$ cat src/rtl/debounce_scan_ctrl.sv
// Time-multiplexed debouncer: N synchronized inputs share one integrate-and-compare
// step on a round-robin slot schedule; level changes are reported on a one-entry event port.
module debounce_scan_ctrl #(
  parameter int N        = 4,
  parameter int CNT_W    = 3,
  parameter int PRESCALE = 4,
  localparam int CHAN_W  = (N > 1) ? $clog2(N) : 1
) (
  input  logic              clk,
  input  logic              rst_n,
  input  logic [N-1:0]      in,
  output logic [N-1:0]      out,
  output logic              evt_valid,
  input  logic              evt_ready,
  output logic [CHAN_W-1:0] evt_chan,
  output logic              evt_level,
  output logic              evt_ovf,
  input  logic              ovf_clr
);

  localparam int PC_W   = (PRESCALE > 1) ? $clog2(PRESCALE) : 1;
  localparam int THRESH = (1 << CNT_W) - 1;

  logic [N-1:0]      sync_p0;
  logic [N-1:0]      sync_p1;
  logic [PC_W-1:0]   pc;
  logic [CHAN_W-1:0] idx;
  logic [CNT_W-1:0]  cnt [N];
  logic              slot;
  logic              cur_sync;
  logic              cur_out;
  logic [CNT_W-1:0]  cur_cnt;
  logic              gen_evt;

  // Stage p0 -> p1: two-flop synchronizer on every raw input
  always_ff @(posedge clk or negedge rst_n) begin
    if (!rst_n) begin
      sync_p0 <= '0;
      sync_p1 <= '0;
    end else begin
      sync_p0 <= in;
      sync_p1 <= sync_p0;
    end
  end

  // Slot timing and round-robin scan index
  assign slot = (pc == PC_W'(PRESCALE - 1));

  always_ff @(posedge clk or negedge rst_n) begin
    if (!rst_n) begin
      pc  <= '0;
      idx <= '0;
    end else if (slot) begin
      pc  <= '0;
      idx <= (idx == CHAN_W'(N - 1)) ? '0 : idx + CHAN_W'(1);
    end else begin
      pc  <= pc + PC_W'(1);
    end
  end

  // Shared compare step: select the channel being served this slot
  always_comb begin
    cur_sync = 1'b0;
    cur_out  = 1'b0;
    cur_cnt  = '0;
    for (int k = 0; k < N; k++) begin
      if (idx == CHAN_W'(k)) begin
        cur_sync = sync_p1[k];
        cur_out  = out[k];
        cur_cnt  = cnt[k];
      end
    end
  end

  assign gen_evt = slot && (cur_sync != cur_out) && (cur_cnt == CNT_W'(THRESH - 1));

  always_ff @(posedge clk or negedge rst_n) begin
    if (!rst_n) begin
      out <= '0;
      for (int k = 0; k < N; k++) cnt[k] <= '0;
    end else begin
      for (int k = 0; k < N; k++) begin
        if (slot && (idx == CHAN_W'(k))) begin
          if (sync_p1[k] == out[k]) begin
            cnt[k] <= '0;
          end else if (cnt[k] == CNT_W'(THRESH - 1)) begin
            out[k] <= sync_p1[k];
            cnt[k] <= '0;
          end else begin
            cnt[k] <= cnt[k] + CNT_W'(1);
          end
        end
      end
    end
  end

  // One-entry event register; a new event may replace an entry popped the same cycle
  always_ff @(posedge clk or negedge rst_n) begin
    if (!rst_n) begin
      evt_valid <= 1'b0;
      evt_chan  <= '0;
      evt_level <= 1'b0;
      evt_ovf   <= 1'b0;
    end else begin
      if (gen_evt && (!evt_valid || evt_ready)) begin
        evt_valid <= 1'b1;
        evt_chan  <= idx;
        evt_level <= cur_sync;
      end else if (evt_valid && evt_ready) begin
        evt_valid <= 1'b0;
      end

      if (gen_evt && evt_valid && !evt_ready) begin
        evt_ovf <= 1'b1;
      end else if (ovf_clr) begin
        evt_ovf <= 1'b0;
      end
    end
  end

endmodule
$ cat config.mk
export PLATFORM = asap7
export DESIGN_NAME = debounce_scan_ctrl
export DESIGN_NICKNAME = d
export VERILOG_FILES = /design/src/rtl/debounce_scan_ctrl.sv
export SDC_FILE = /design/constraint.sdc
export NUM_CORES = 1
export LEC_CHECK = 0
export BUFFER_PORTS_ARGS = -buffer_cell BUFx2_ASAP7_75t_R
export CAP_MARGIN = 20
export CORE_MARGIN = 0.75
export CORE_UTILIZATION = 40
export CORNER = TC
export DETAILED_ROUTE_END_ITERATION = 6
export GPL_TIMING_DRIVEN = 0
export PLACE_DENSITY_LB_ADDON = 0.25
export SLEW_MARGIN = 20
export SYNTH_ARGS = -nofsm -noshare
export SYNTH_HDL_FRONTEND = slang
export SYNTH_SLANG_ARGS = --single-unit
$ cat constraint.sdc
# times in ps, capacitances in fF
create_clock -name clk -period 340 [get_ports clk]
set_clock_uncertainty 15 [all_clocks]
set_input_delay 102 -clock clk [delete_from_list [all_inputs] [get_ports clk]]
set_output_delay 102 -clock clk [all_outputs]
set_load 1 [all_outputs]
# Word-level counts from Yosys, hierarchy flattened

Cells that the tools add are included.

Bits of input ports: 8
Flip-flop bits (word level): 33

Mux-type cells: 26
$add $sub $neg: 6
Reduce and logical (&&, ||, !) cells: 20
Equal/unequal tests: 14
Bitwise gates (word level): 4

Operators with widths:

| cell                                                            | count |
|---|---|
| 3-bit two-way mux                                               | 12 |
| 3-bit == test, second input constant                            | 5 |
| 3-bit by 1-bit adder with 3-bit output, second input constant   | 4 |
| 1-bit two-way mux                                               | 12 |
| 3-bit AND reduction                                             | 4 |
| 1-bit logical AND                                               | 10 |
| 2-bit == test, second input constant                            | 3 |
| 2-bit by 1-bit adder with 2-bit output, second input constant   | 2 |
| 1-bit == test                                                   | 4 |
| 2-bit two-way mux                                               | 2 |
| 1-bit inverter                                                  | 4 |
| 2-bit nonzero test                                              | 2 |
| 2-bit by 1-bit == test with 1-bit output, second input constant | 1 |
| 1-bit logical NOT                                               | 2 |
| 2-bit logical NOT                                               | 1 |
| 1-bit logical OR                                                | 1 |
| 1-bit inequality test                                           | 1 |

# Longest topological paths before layout

Gate-level depths: netlist of the first run.

Depth after elaboration: 11
Gate-level depth with buffers: 8

# Worst setup path before layout of the first run

OpenSTA, ideal clock, no wires.

Path kind: reg2reg
Start: reg pc[0]
End: reg evt_ovf
Path slack: 60.4 ps
Period minus slack after synthesis: 279.6 ps
Cell stages (with the launch flop): 7
Required time: 296.4 ps
Arrival: 236.0 ps
Path buffers: 0
Cells stage by stage: DFFASRHQNx1 > OR3x1 > NOR2x1 > AND3x2 > OR3x2 > NAND2x1 > OAI22x1

Longest elaborated chain between the ends: 6
Elaborated cells between the ends (all ways): 7

RTL lines:

| element                                                 | RTL line | text |
|---|---|---|
| start, declared                                         | 26       | `logic [PC_W-1:0] pc;` |
| start signal, assigned                                  | 57       | `pc <= pc + PC_W'(1);` |
| 2-bit == test (*)                                       | 47       | `assign slot = (pc == PC_W'(PRESCALE - 1));` |
| 1-bit logical AND (*) (2 in series)                     | 75       | `assign gen_evt = slot && (cur_sync != cur_out) && (cur_cnt == CNT_W'(THRESH - 1));` |
| 1-bit logical AND (*) (2 in series)                     | 113      | `if (gen_evt && evt_valid && !evt_ready) begin` |
| 1-bit two-way mux or 2-bit nonzero test (tied branches) | n/a      |  |
| end signal, assigned                                    | 103      | `evt_ovf <= 1'b0;` |
| end signal, assigned                                    | 114      | `evt_ovf <= 1'b1;` |
| end signal, assigned                                    | 116      | `evt_ovf <= 1'b0;` |
| end, declared                                           | 17       | `output logic evt_ovf,` |

Every way passes the cells marked *; elsewhere a longest branch is shown, timed or not.
A chain may end at the register's enable or synchronous reset.

# Worst setup path after layout of the first run

Start: reg pc[0]
End: reg evt_chan[1]

Longest elaborated chain between the ends: 4

RTL lines:

| element                         | RTL line | text |
|---|---|---|
| 2-bit == test                   | 47       |  |
| 1-bit logical AND (2 in series) | 75       |  |
| 1-bit logical AND               | 105      | `if (gen_evt && (!evt_valid \|\| evt_ready)) begin` |
| end signal, assigned            | 107      | `evt_chan <= idx;` |
| end, declared                   | 15       | `output logic [CHAN_W-1:0] evt_chan,` |

No other way between the ends.

==> results by group, run 1 <==
Pwr
  • Peak supply drop: about 1.6 mV
  • Leakage: 21.3 nW
  • Power Density: about 6500 nW/um^2
  • Total power: ~190 uW

Hold path
  • Hold wc startpoint: in[2]
  • Hold Path End: sync_p0[2]
  • WHS Path Cells: 1
  • Worst hold path type: input pin to flip-flop

GRT
  • First-pass GRT wire length: about 640 um
  • Tot GR Track Use: 5.73%
  • Vias in the first global route: about 1,500
  • Grt total ovfl: 0
  • Largest net degree at the start of global routing: 34

Logic synthesis
  • FFs w/ async S/R, synth: between 90% and 100%
  • Mapped Area: 24.4 sq um
  • Top cell type's share of synthesized area: between 50% and 60%
  • Area leader, netlist: DFFASRHQNx1
  • Synth Instances: around 170
  • FF+latch count, synth: 33
  • Ys flop type: DFFASRHQNx1
  • Seq/Total Area, Yosys: 51.3%
  • Ys Warns: 1
  • Netlist cell types: 29
  • Synth area leaders: DFFASRHQNx1, AO21x1, INVx1
  • Average size of a mapped cell: 0.147 sq um

Worst setup path
  • Reg2reg setup slack: 41 ps
  • Crit start category: flip-flop
  • Largest stage delay, worst path: 88 ps
  • Setup crit end kind: flip-flop
  • Crit-path leading delay family: simple AND/OR/NAND/NOR gates
  • Worst-path cell chain: OR3x1 -> NOR2x1 -> AND3x2 -> OR3x2 -> NAND3x1 -> AOI21x1
  • Worst r2r src: pc[0]
  • R2r worst-path depth: 6
  • Worst Path Max Fanout: 7
  • Setup CP Type: flip-flop to flip-flop
  • Worst EP arrival: approximately 320 ps
  • Buf/Inv on CP: 0
  • CP max-delay cell: DFFASRHQNx1
  • CP required: roughly 360 ps
  • Worst r2r dst: evt_chan[1]

Timing
  • Worst-Margin Slew: 143 ps
  • Max Clock Freq: around 3300 MHz
  • Pins Over Slew Limit: 0
  • Final setup fails: 0
  • RSZ-0062 raised after global routing: false
  • Worst Hold Margin: around 29 ps
  • Final period util: between 80% and 90%
  • PnR worst setup slack: between 40 and 50 ps
  • Final hold viol count: 0
  • Post-layout minimum cycle time: about 300 ps
  • Slew HR: 55.2%
  • Setup tns final: 0 ps

Floorplan
  • Starting Density: 41.4%
  • Die Wd: ~9.3 um
  • Row count: 28
  • I/O pin cnt: 17
  • Area of the die: just under 90 sq um
  • Chip height: 9.30 um
  • Core area: 58.8 sq um

Clock network
  • # hold bufs at CTS: 0
  • TritonCTS clock tree: built
  • Gates resized, CTS repair: 0
  • Sink Count: 33
  • Latest clock arrival within the worst-skew pair: approximately 52 ps
  • Clk buf depth: 2
  • Clk pin slew, worst setup/hold paths: 34 ps
  • CTS Root Cell: BUFx2
  • CTS Buf Count: 5
  • Post-CTS Setup Inserts: 0
  • H-Tree Depth: 2

Routing
  • DRT Wirelength: between 300 and 400 um
  • Vias: between 1,500 and 2,000
  • Vias per cell: 5.72
  • Detail Route M3 WL: approximately 180 um
  • DRT Pass-1 Iters: 2
  • WL M2: 155 um
  • Initial DRC Count: 6
  • Remaining DRCs: 0
  • Remaining antenna violation count: 0
  • M4 WL: approximately 23 um
  • WL per Instance: roughly 1.3 um

Finish
  • Area growth, synth to finish: 20.8%
  • Commonest cells after routing, fill and taps aside: DFFASRHQNx1, TIEHIx1, INVx1
  • Final instance area: slightly below 30 sq um
  • Share of layout cells above drive strength 1: 25.2%
  • Final Util: between 50 and 60%
  • Fill count: 316
  • FF/Latch Area: 12.5 sq um
  • Fin nets: approximately 230
  • Multi-input logic area: ~10 sq um
  • Antenna Cells: 0
  • Non-filler cells, final: ~280

Place
  • Placed Cells: 270
  • Dpl hpwl: approximately 270 um
  • Pre-CTS setup slack: roughly 43 ps
  • RD Place Congestion: 0.519
  • Dpl cell area: around 29 sq um
  • PortBufs: 16

Run
  • Maxcap violations: 0

Status
  • Status: finished, final reports clean
## area by class of cell
| cell class | instances | area share [%] |
|---|---|---|
| tie cells | 33 | 4.91 |
| repair buffers | 16 | 3.96 |
| inverters | 32 | 4.76 |
| clock inverters | 1 | 0.297 |
| multi-input cells | 96 | 33.8 |
| plain buffers | 4 | 1.54 |
| flip-flops and latches | 33 | 42.5 |
| well taps | 56 | 5.55 |
| clock buffers | 7 | 2.63 |
## cells in the mapped netlist, types with 3 or more instances
library cell	instances
DFFASRHQNx1	33
INVx1	32
AO21x1	18
AND3x1	8
AND4x1	7
NOR2x1	7
XOR2x2	6
AOI21x1	5
NAND2x1	5
OA21x2	5
OR2x2	5
OR4x1	5
AND2x2	4
OA211x2	4
OR3x1	3
## worst max path at each step
stage               start           to  slack, ps  cells past startpoint
floorplan           pc[0]      evt_ovf         60                      6
global placement    pc[0]      evt_ovf         44                      6
detailed placement  pc[0]      evt_ovf         43                      6
CTS                 pc[0]      evt_ovf         39                      6
global route        pc[0]      evt_ovf         25                      6
finish              pc[0]  evt_chan[1]         41                      6
## registers in the layout (all words and copies together), names as in the netlist
signal,count
pc,2
evt_level,1
cnt,12
out,4
evt_chan,2
idx,2
evt_ovf,1
sync_p0,4
sync_p1,4
evt_valid,1
## layer usage
metal  global-route usage (%)  share of wire [%]
M2                       12.7                 42
M3                       11.0                 49
M4                       2.63                6.3
M5                       1.82                2.2
M6                          0                  0
M7                          0                  0
## cell families after synthesis
group / synth area share, %
and+or+nand+nor: 19.6
xor gates and xnor gates: 5.27
buffers and inverters: 7.60
other: 0.180
AOI/OAI and AO/OA: 16.0
DFF: 51.3
## worst register-to-register path: stages, from the launching register on
cell	delay, ps
DFFASRHQNx1	88
OR3x1	52
NOR2x1	26
AND3x2	38
OR3x2	27
NAND3x1	20
AOI21x1	15
## where the power goes
part,switching [mW],internal [mW]
registers,0.00479,0.0863
clock network,0.0400,0.0409
logic,0.0105,0.00732
total,0.0553,0.135
No activity file was read; power rests on OpenSTA's default activity.
==> run 2, diff against run 1 <==
- CORE_MARGIN: 0.75 -> 1.2
- clock period: 340 -> 300 ps (I/O delays scaled with it)
==> results by group, run 2 (synthesized netlist as in run 1, its figures left out) <==
Status
  • Status: finished, final reports clean (unchanged)

GRT
  • Grt total ovfl: 0 (unchanged)
  • Vias in the first global route: 1,541 (was 1,489)
  • Largest net degree at the start of global routing: 34 (unchanged)
  • First-pass GRT wire length: 648 um (was 638 um)
  • Tot GR Track Use: 4.86% (was 5.73%)

Worst setup path
  • Crit start category: flip-flop (unchanged)
  • Crit. path cell count: 7 (was 6)
  • Largest stage delay, worst path: 65 ps (was 88 ps)
  • Worst r2r src: idx[1] (was pc[0])
  • CP max-delay cell: DFFASRHQNx1 (unchanged)
  • Setup crit end kind: flip-flop (unchanged)
  • Buf/Inv on CP: 2 (was 0)
  • Setup CP Type: flip-flop to flip-flop (unchanged)
  • Worst EP arrival: 309 ps (was 318 ps)
  • R2r worst-path depth: 7 (was 6)
  • Critical Path Sink: evt_chan[1] (unchanged)
  • Crit-path leading delay family: compound AO/OA/AOI/OAI gates (was simple AND/OR/NAND/NOR gates)
  • Setup crit start: idx[1] (was pc[0])
  • Worst-path cell chain: BUFx6f -> BUFx3 -> OA211x2 -> AO21x1 -> XOR2x2 -> NAND3x1 -> AOI21x1 (was OR3x1 -> NOR2x1 -> AND3x2 -> OR3x2 -> NAND3x1 -> AOI21x1)
  • Worst r2r dst: evt_chan[1] (unchanged)
  • Reg2reg setup slack: 10 ps (was 41 ps)
  • Worst Path Max Fanout: 10 (was 7)
  • CP required: 319 ps (was 359 ps)

Clock network
  • H-Tree Depth: 2 (unchanged)
  • CTS Root Cell: BUFx2 (unchanged)
  • Clk buf depth: 2 (unchanged)
  • # hold bufs at CTS: 0 (unchanged)
  • CTS Buf Count: 5 (unchanged)
  • TritonCTS clock tree: built (unchanged)
  • Clk pin slew, worst setup/hold paths: 31 ps (was 34 ps)
  • Sink Count: 33 (unchanged)
  • Latest clock arrival within the worst-skew pair: 51 ps (was 52 ps)

Place
  • Dpl hpwl: 289 um (was 268 um)
  • PortBufs: 16 (unchanged)
  • RD Place Congestion: 0.540 (was 0.519)
  • Placed Cells: 270 (unchanged)

Routing
  • DRT Wirelength: 376 um (was 365 um)
  • M4 WL: 26 um (was 23 um)
  • WL per Instance: 1.33 um (was 1.31 um)
  • Remaining DRCs: 0 (unchanged)
  • DRT Pass-1 Iters: 4 (was 2)
  • Vias: 1,614 (was 1,589)
  • Vias per cell: 5.72 (about the same)
  • Remaining antenna violation count: 0 (unchanged)
  • Detail Route M3 WL: 189 um (was 178 um)
  • Initial DRC Count: 16 (was 6)
  • WL M2: 149 um (was 155 um)

Finish
  • Share of layout cells above drive strength 1: 27.0% (was 25.2%)
  • Antenna Cells: 0 (unchanged)
  • Commonest cells after routing, fill and taps aside: DFFASRHQNx1, TIEHIx1, INVx1 (unchanged)
  • Fin nets: 233 (was 229)
  • Area growth, synth to finish: 21.5% (was 20.8%)
  • Non-filler cells, final: 282 (was 278)
  • Max reg flops: 12 (unchanged)
  • Top reg by flops: cnt (unchanged)

Floorplan
  • I/O pin cnt: 17 (unchanged)
  • Starting Density: 41.7% (was 41.4%)
  • Chip height: 10.2 um (was 9.30 um)
  • Core area: 58.4 sq um (was 58.8 sq um)
  • Row count: 28 (unchanged)
  • Die Wd: 10.2 um (was 9.30 um)
  • Area of the die: 104 sq um (was 86.6 sq um)

Run
  • Maxcap violations: 0 (unchanged)

Timing
  • Slew HR: 54.7% (was 55.2%)
  • Setup tns final: 0 ps (unchanged)
  • Pins Over Slew Limit: 0 (unchanged)
  • RSZ-0062 raised after global routing: false (unchanged)
  • Post-layout minimum cycle time: 290 ps (was 299 ps)
  • Final period util: 96.7% (was 88.0%)
  • Worst Hold Margin: 20.1 ps (was 28.8 ps)
  • Final setup fails: 0 (unchanged)
  • Final hold viol count: 0 (unchanged)
  • Worst-Margin Slew: 145 ps (was 143 ps)
  • Max Clock Freq: 3450 MHz (was 3340 MHz)

Pwr
  • Power Density: 6740 nW/um^2 (was 6450 nW/um^2)
  • Leakage: 21.9 nW (was 21.3 nW)
  • Peak supply drop: 2.18 mV (was 1.64 mV)
  • Total power: 199 uW (was 190 uW)

Hold path
  • Worst hold path type: input pin to flip-flop (unchanged)
  • WHS Path Cells: 1 (unchanged)
run 2: cell count changes in the layout (fill, tap and decap cells not counted):
cell	previous run	this run
BUFx3	1	5
BUFx10	2	0
BUFx2	22	23
BUFx8	0	1
INVx1	32	31
INVx2	0	1
INVx3	0	1
INVx4	1	0
run 2: per-stage QoR:
| stage | setup slack (ps) | instance area, sq um | util [%] |
|---|---|---|---|
| floorplan | 20.4 | 25.8 | - |
| global placement | 4.58 | 28.6 | 48.9 |
| detailed placement | 3.91 | 28.6 | 48.9 |
| CTS | 3.98 | 29.2 | 50.1 |
| global route | 0.0719 | 29.6 | 50.7 |
| finish | 9.88 | 29.6 | 50.7 |
run 2: how the worst min path moves through the flow:
stage	endpoint	startpoint	slack, ps
after floorplan	sync_p1[0]	sync_p0[0]	32
after global placement	sync_p1[0]	sync_p0[0]	32
after CTS	sync_p0[1]	in[1]	18
final	sync_p0[1]	in[1]	20
after global routing	sync_p0[3]	in[3]	15
after detailed placement	sync_p1[1]	sync_p0[1]	32
run 2: final cells by class:
cell class                 count  area (sq um)
fill                         333          28.8
sequential                    33          12.5
multi-input combinational     96          9.96
tap                           56          1.63
timing repair buffer          20          1.52
tie                           33          1.44
inverter                      32          1.41
clock buffer                   7         0.612
buffer                         4         0.452
clock inverter                 1        0.0729
run 2: power by group:
group / total (mW) / internal (mW) / leakage [nW] / switching [mW]
logic: 0.0203 / 0.00830 / 15.5 / 0.0119
registers: 0.103 / 0.0979 / 5.63 / 0.00541
clock network: 0.0759 / 0.0327 / 0.725 / 0.0432
run 2: what timing repair did:
action,in CTS,in global routing
resized for setup,0,1
endpoints found under the setup margin,0,5
setup buffers,0,4
run 2: per-layer routing:
metal	GRT usage (%)	vias up	part of all wire, %
M1	-	639	-
M2	10.2	897	40
M3	9.91	66	50
M4	2.15	12	6.9
M5	1.45	0	2.7
M6	0	0	0
M7	0	-	0
run 2: worst register-to-register path: cells and delay by family, from the launching register on:
| family | cells | stage delay, ps |
|---|---|---|
| buf+inv | 2 | 53 |
| flops | 1 | 65 |
| compound gates | 3 | 76 |
| simple gates | 1 | 20 |
| xor+xnor | 1 | 43 |
==> run 3, diff against run 2 <==
- ABC_AREA: unset -> 1
==> results by group, run 3 <==
Logic synthesis
  • Synth area leaders: DFFASRHQNx1, INVx1, NOR2x1 (was DFFASRHQNx1, AO21x1, INVx1)
  • Synth Instances: 180 (was 166)
  • Average size of a mapped cell: 0.147 sq um (about the same)
  • Seq/Total Area, Yosys: 47.2% (was 51.3%)
  • Top cell type's share of synthesized area: 47.2% (was 51.3%)
  • Netlist cell types: 29 (unchanged)
  • Ys flop type: DFFASRHQNx1 (unchanged)
  • Ys Warns: 1 (unchanged)
  • Mapped Area: 26.5 sq um (was 24.4 sq um)
  • Post-synth top cells: INVx1, DFFASRHQNx1, NOR2x1 (was DFFASRHQNx1, INVx1, AO21x1)
  • FFs w/ async S/R, synth: 100% (unchanged)
  • Cell with the most instances after synthesis: INVx1 (was DFFASRHQNx1)
  • FF+latch count, synth: 33 (unchanged)
  • Area leader, netlist: DFFASRHQNx1 (unchanged)

GRT
  • Vias in the first global route: 1,535 (was 1,541)
  • Grt total ovfl: 0 (unchanged)
  • First-pass GRT wire length: 674 um (was 648 um)
  • Largest net degree at the start of global routing: 34 (unchanged)
  • Tot GR Track Use: 4.71% (was 4.86%)

Floorplan
  • Row count: 29 (was 28)
  • Starting Density: 41.8% (was 41.7%)
  • Area of the die: 111 sq um (was 104 sq um)
  • Core area: 63.4 sq um (was 58.4 sq um)
  • I/O pin cnt: 17 (unchanged)
  • Chip height: 10.5 um (was 10.2 um)
  • Die Wd: 10.5 um (was 10.2 um)

Clock network
  • Sink Count: 33 (unchanged)
  • Clk buf depth: 2 (unchanged)
  • CTS Buf Count: 5 (unchanged)
  • CTS Root Cell: BUFx2 (unchanged)
  • # hold bufs at CTS: 0 (unchanged)
  • TritonCTS clock tree: built (unchanged)
  • H-Tree Depth: 2 (unchanged)
  • Clk pin slew, worst setup/hold paths: 37 ps (was 31 ps)
  • Latest clock arrival within the worst-skew pair: 54 ps (was 51 ps)

Worst setup path
  • Setup CP Type: flip-flop to flip-flop (unchanged)
  • Worst Path Max Fanout: 6 (was 10)
  • CP required: 318 ps (was 319 ps)
  • Worst EP arrival: 316 ps (was 309 ps)
  • Crit start category: flip-flop (unchanged)
  • Setup crit end kind: flip-flop (unchanged)

Timing
  • Final setup fails: 0 (unchanged)
  • Post-layout minimum cycle time: 298 ps (was 290 ps)
  • Slew HR: 55.0% (was 54.7%)
  • Pins Over Slew Limit: 0 (unchanged)
  • RSZ-0062 raised after global routing: true (was false)
  • Max Clock Freq: 3360 MHz (was 3450 MHz)
  • Final hold viol count: 0 (unchanged)
  • Worst Hold Margin: 14.1 ps (was 20.1 ps)
  • Worst-Margin Slew: 144 ps (was 145 ps)
  • Final period util: 99.3% (was 96.7%)
  • PnR worst setup slack: 2.24 ps (was 9.88 ps)

Finish
  • Area growth, synth to finish: 21.8% (was 21.5%)
  • Multi-input logic area: 11.6 sq um (was 9.96 sq um)
  • Top reg by flops: cnt (unchanged)
  • Fill count: 378 (was 333)
  • Fin nets: 250 (was 233)
  • Antenna Cells: 0 (unchanged)
  • Most common cell after layout, fill and taps aside: INVx1
  • FF/Latch Area: 12.5 sq um (unchanged)
  • Commonest cells after routing, fill and taps aside: INVx1, DFFASRHQNx1, TIEHIx1 (was DFFASRHQNx1, TIEHIx1, INVx1)
  • Max reg flops: 12 (unchanged)
  • Share of layout cells above drive strength 1: 27.6% (was 27.0%)

Routing
  • Vias: 1,629 (was 1,614)
  • Remaining antenna violation count: 0 (unchanged)
  • DRT Pass-1 Iters: 2 (was 4)
  • DRT Wirelength: 387 um (was 376 um)
  • Vias per cell: 5.41 (was 5.72)
  • WL M2: 158 um (was 149 um)
  • M4 WL: 18 um (was 26 um)
  • WL per Instance: 1.29 um (was 1.33 um)
  • Initial DRC Count: 30 (was 16)
  • Detail Route M3 WL: 198 um (was 189 um)
  • Remaining DRCs: 0 (unchanged)

Run
  • Maxcap violations: 0 (unchanged)

Place
  • RD Place Congestion: 0.507 (was 0.540)
  • Pre-CTS setup slack: 2.56 ps (was 3.91 ps)
  • PortBufs: 16 (unchanged)
  • Dpl hpwl: 291 um (was 289 um)

Status
  • Status: finished, final reports clean (unchanged)

Pwr
  • Power Density: 5630 nW/um^2 (was 6740 nW/um^2)
  • Leakage: 24.9 nW (was 21.9 nW)
  • Peak supply drop: 1.34 mV (was 2.18 mV)

Hold path
  • Worst hold path type: input pin to flip-flop (unchanged)
==> run 3: cell count changes in the layout (fill, tap and decap cells not counted), moves of 6 or more <==
cell / change
INVx1: +7
NOR2x1: +7
NOR2x2: +7
AO21x1: -6
NAND2x2: +6
==> run 3: cell type report <==
class | count | area share (%)
Buffer | 2 | 1.44
Clock buffer | 5 | 1.13
Clock inverter | 3 | 0.812
Inverter | 41 | 5.96
Multi-Input combinational cell | 103 | 35.8
Sequential cell | 33 | 38.7
Tap cell | 58 | 5.23
Tie cell | 33 | 4.47
Timing Repair Buffer | 23 | 6.41
==> run 3: logic make-up (layout without fill, tap and decap cells) <==
logic type / count (synthesis) / after routing / share of synthesized area [%]
AND/OR/NAND/NOR: 63 / 63 / 25.8
buffers and inverters: 43 / 74 / 9.24
flip-flops: 33 / 33 / 47.2
AO/OA/AOI/OAI: 32 / 32 / 12.7
XOR/XNOR: 8 / 8 / 4.95
other: 1 / 33 / 0.165
==> run 3: worst paths after layout <==
| check | from | endpoint | slack, ps | cells after the start |
|---|---|---|---|---|
| hold reg to reg | sync_p0[1] | sync_p1[1] | 30 | 1 |
| max in group asynchronous | rst_n | cnt[5] | 197 | 1 |
| setup reg to reg | idx[0] | evt_ovf | 2 | 10 |
| min in group asynchronous | rst_n | cnt[6] | 42 | 1 |
| setup / recovery | idx[0] | evt_ovf | 2 | 10 |
| hold / removal | in[2] | sync_p0[2] | 14 | 1 |
==> run 3: timing repair <==
action	in CTS	in global routing
setup buffers	3	4
endpoints found under the setup margin	2	4
resized for setup	2	3
pin swaps	3	8
==> run 3: critical path, stage by stage (launching register included) <==
cell and delay, ps:
DFFASRHQNx1 66, BUFx12 33, INVx8 12, NAND2x2 14, NOR2x2 14, NOR2x2 14, NAND2x2 18, XOR2x1 26
OAI21x1 24, BUFx6f 25, OAI22x1 12
==> run 3: report_power, final <==
part / internal, mW / switching (mW) / total (mW) / leakage (nW)
Sequential: 0.0888 / 0.00340 / 0.0922 / 5.24
Clock: 0.0221 / 0.0499 / 0.0720 / 0.648
Combinational: 0.00664 / 0.0112 / 0.0179 / 19.0
Total: 0.118 / 0.0645 / 0.182 / 24.9
==> run 3: stage by stage <==
stage	cell area [sq um]	TNS [ps]	instances	total power [mW]	util, %
after floorplan	27.9	0	212	0.107	-
after global placement	30.8	0	286	0.113	48.5
after detailed placement	30.8	0	286	0.113	48.5
after CTS	31.7	0	297	0.184	49.9
after global routing	32.3	-34.5	301	0.190	50.9
final	32.3	0	301	0.182	50.9
==> run 3: per-layer routing <==
layer	global-route usage, %	part of all wire (%)
M7	0	0
M6	0	0
M5	1.66	2.8
M4	1.56	4.7
M3	9.52	51
M2	10.2	41
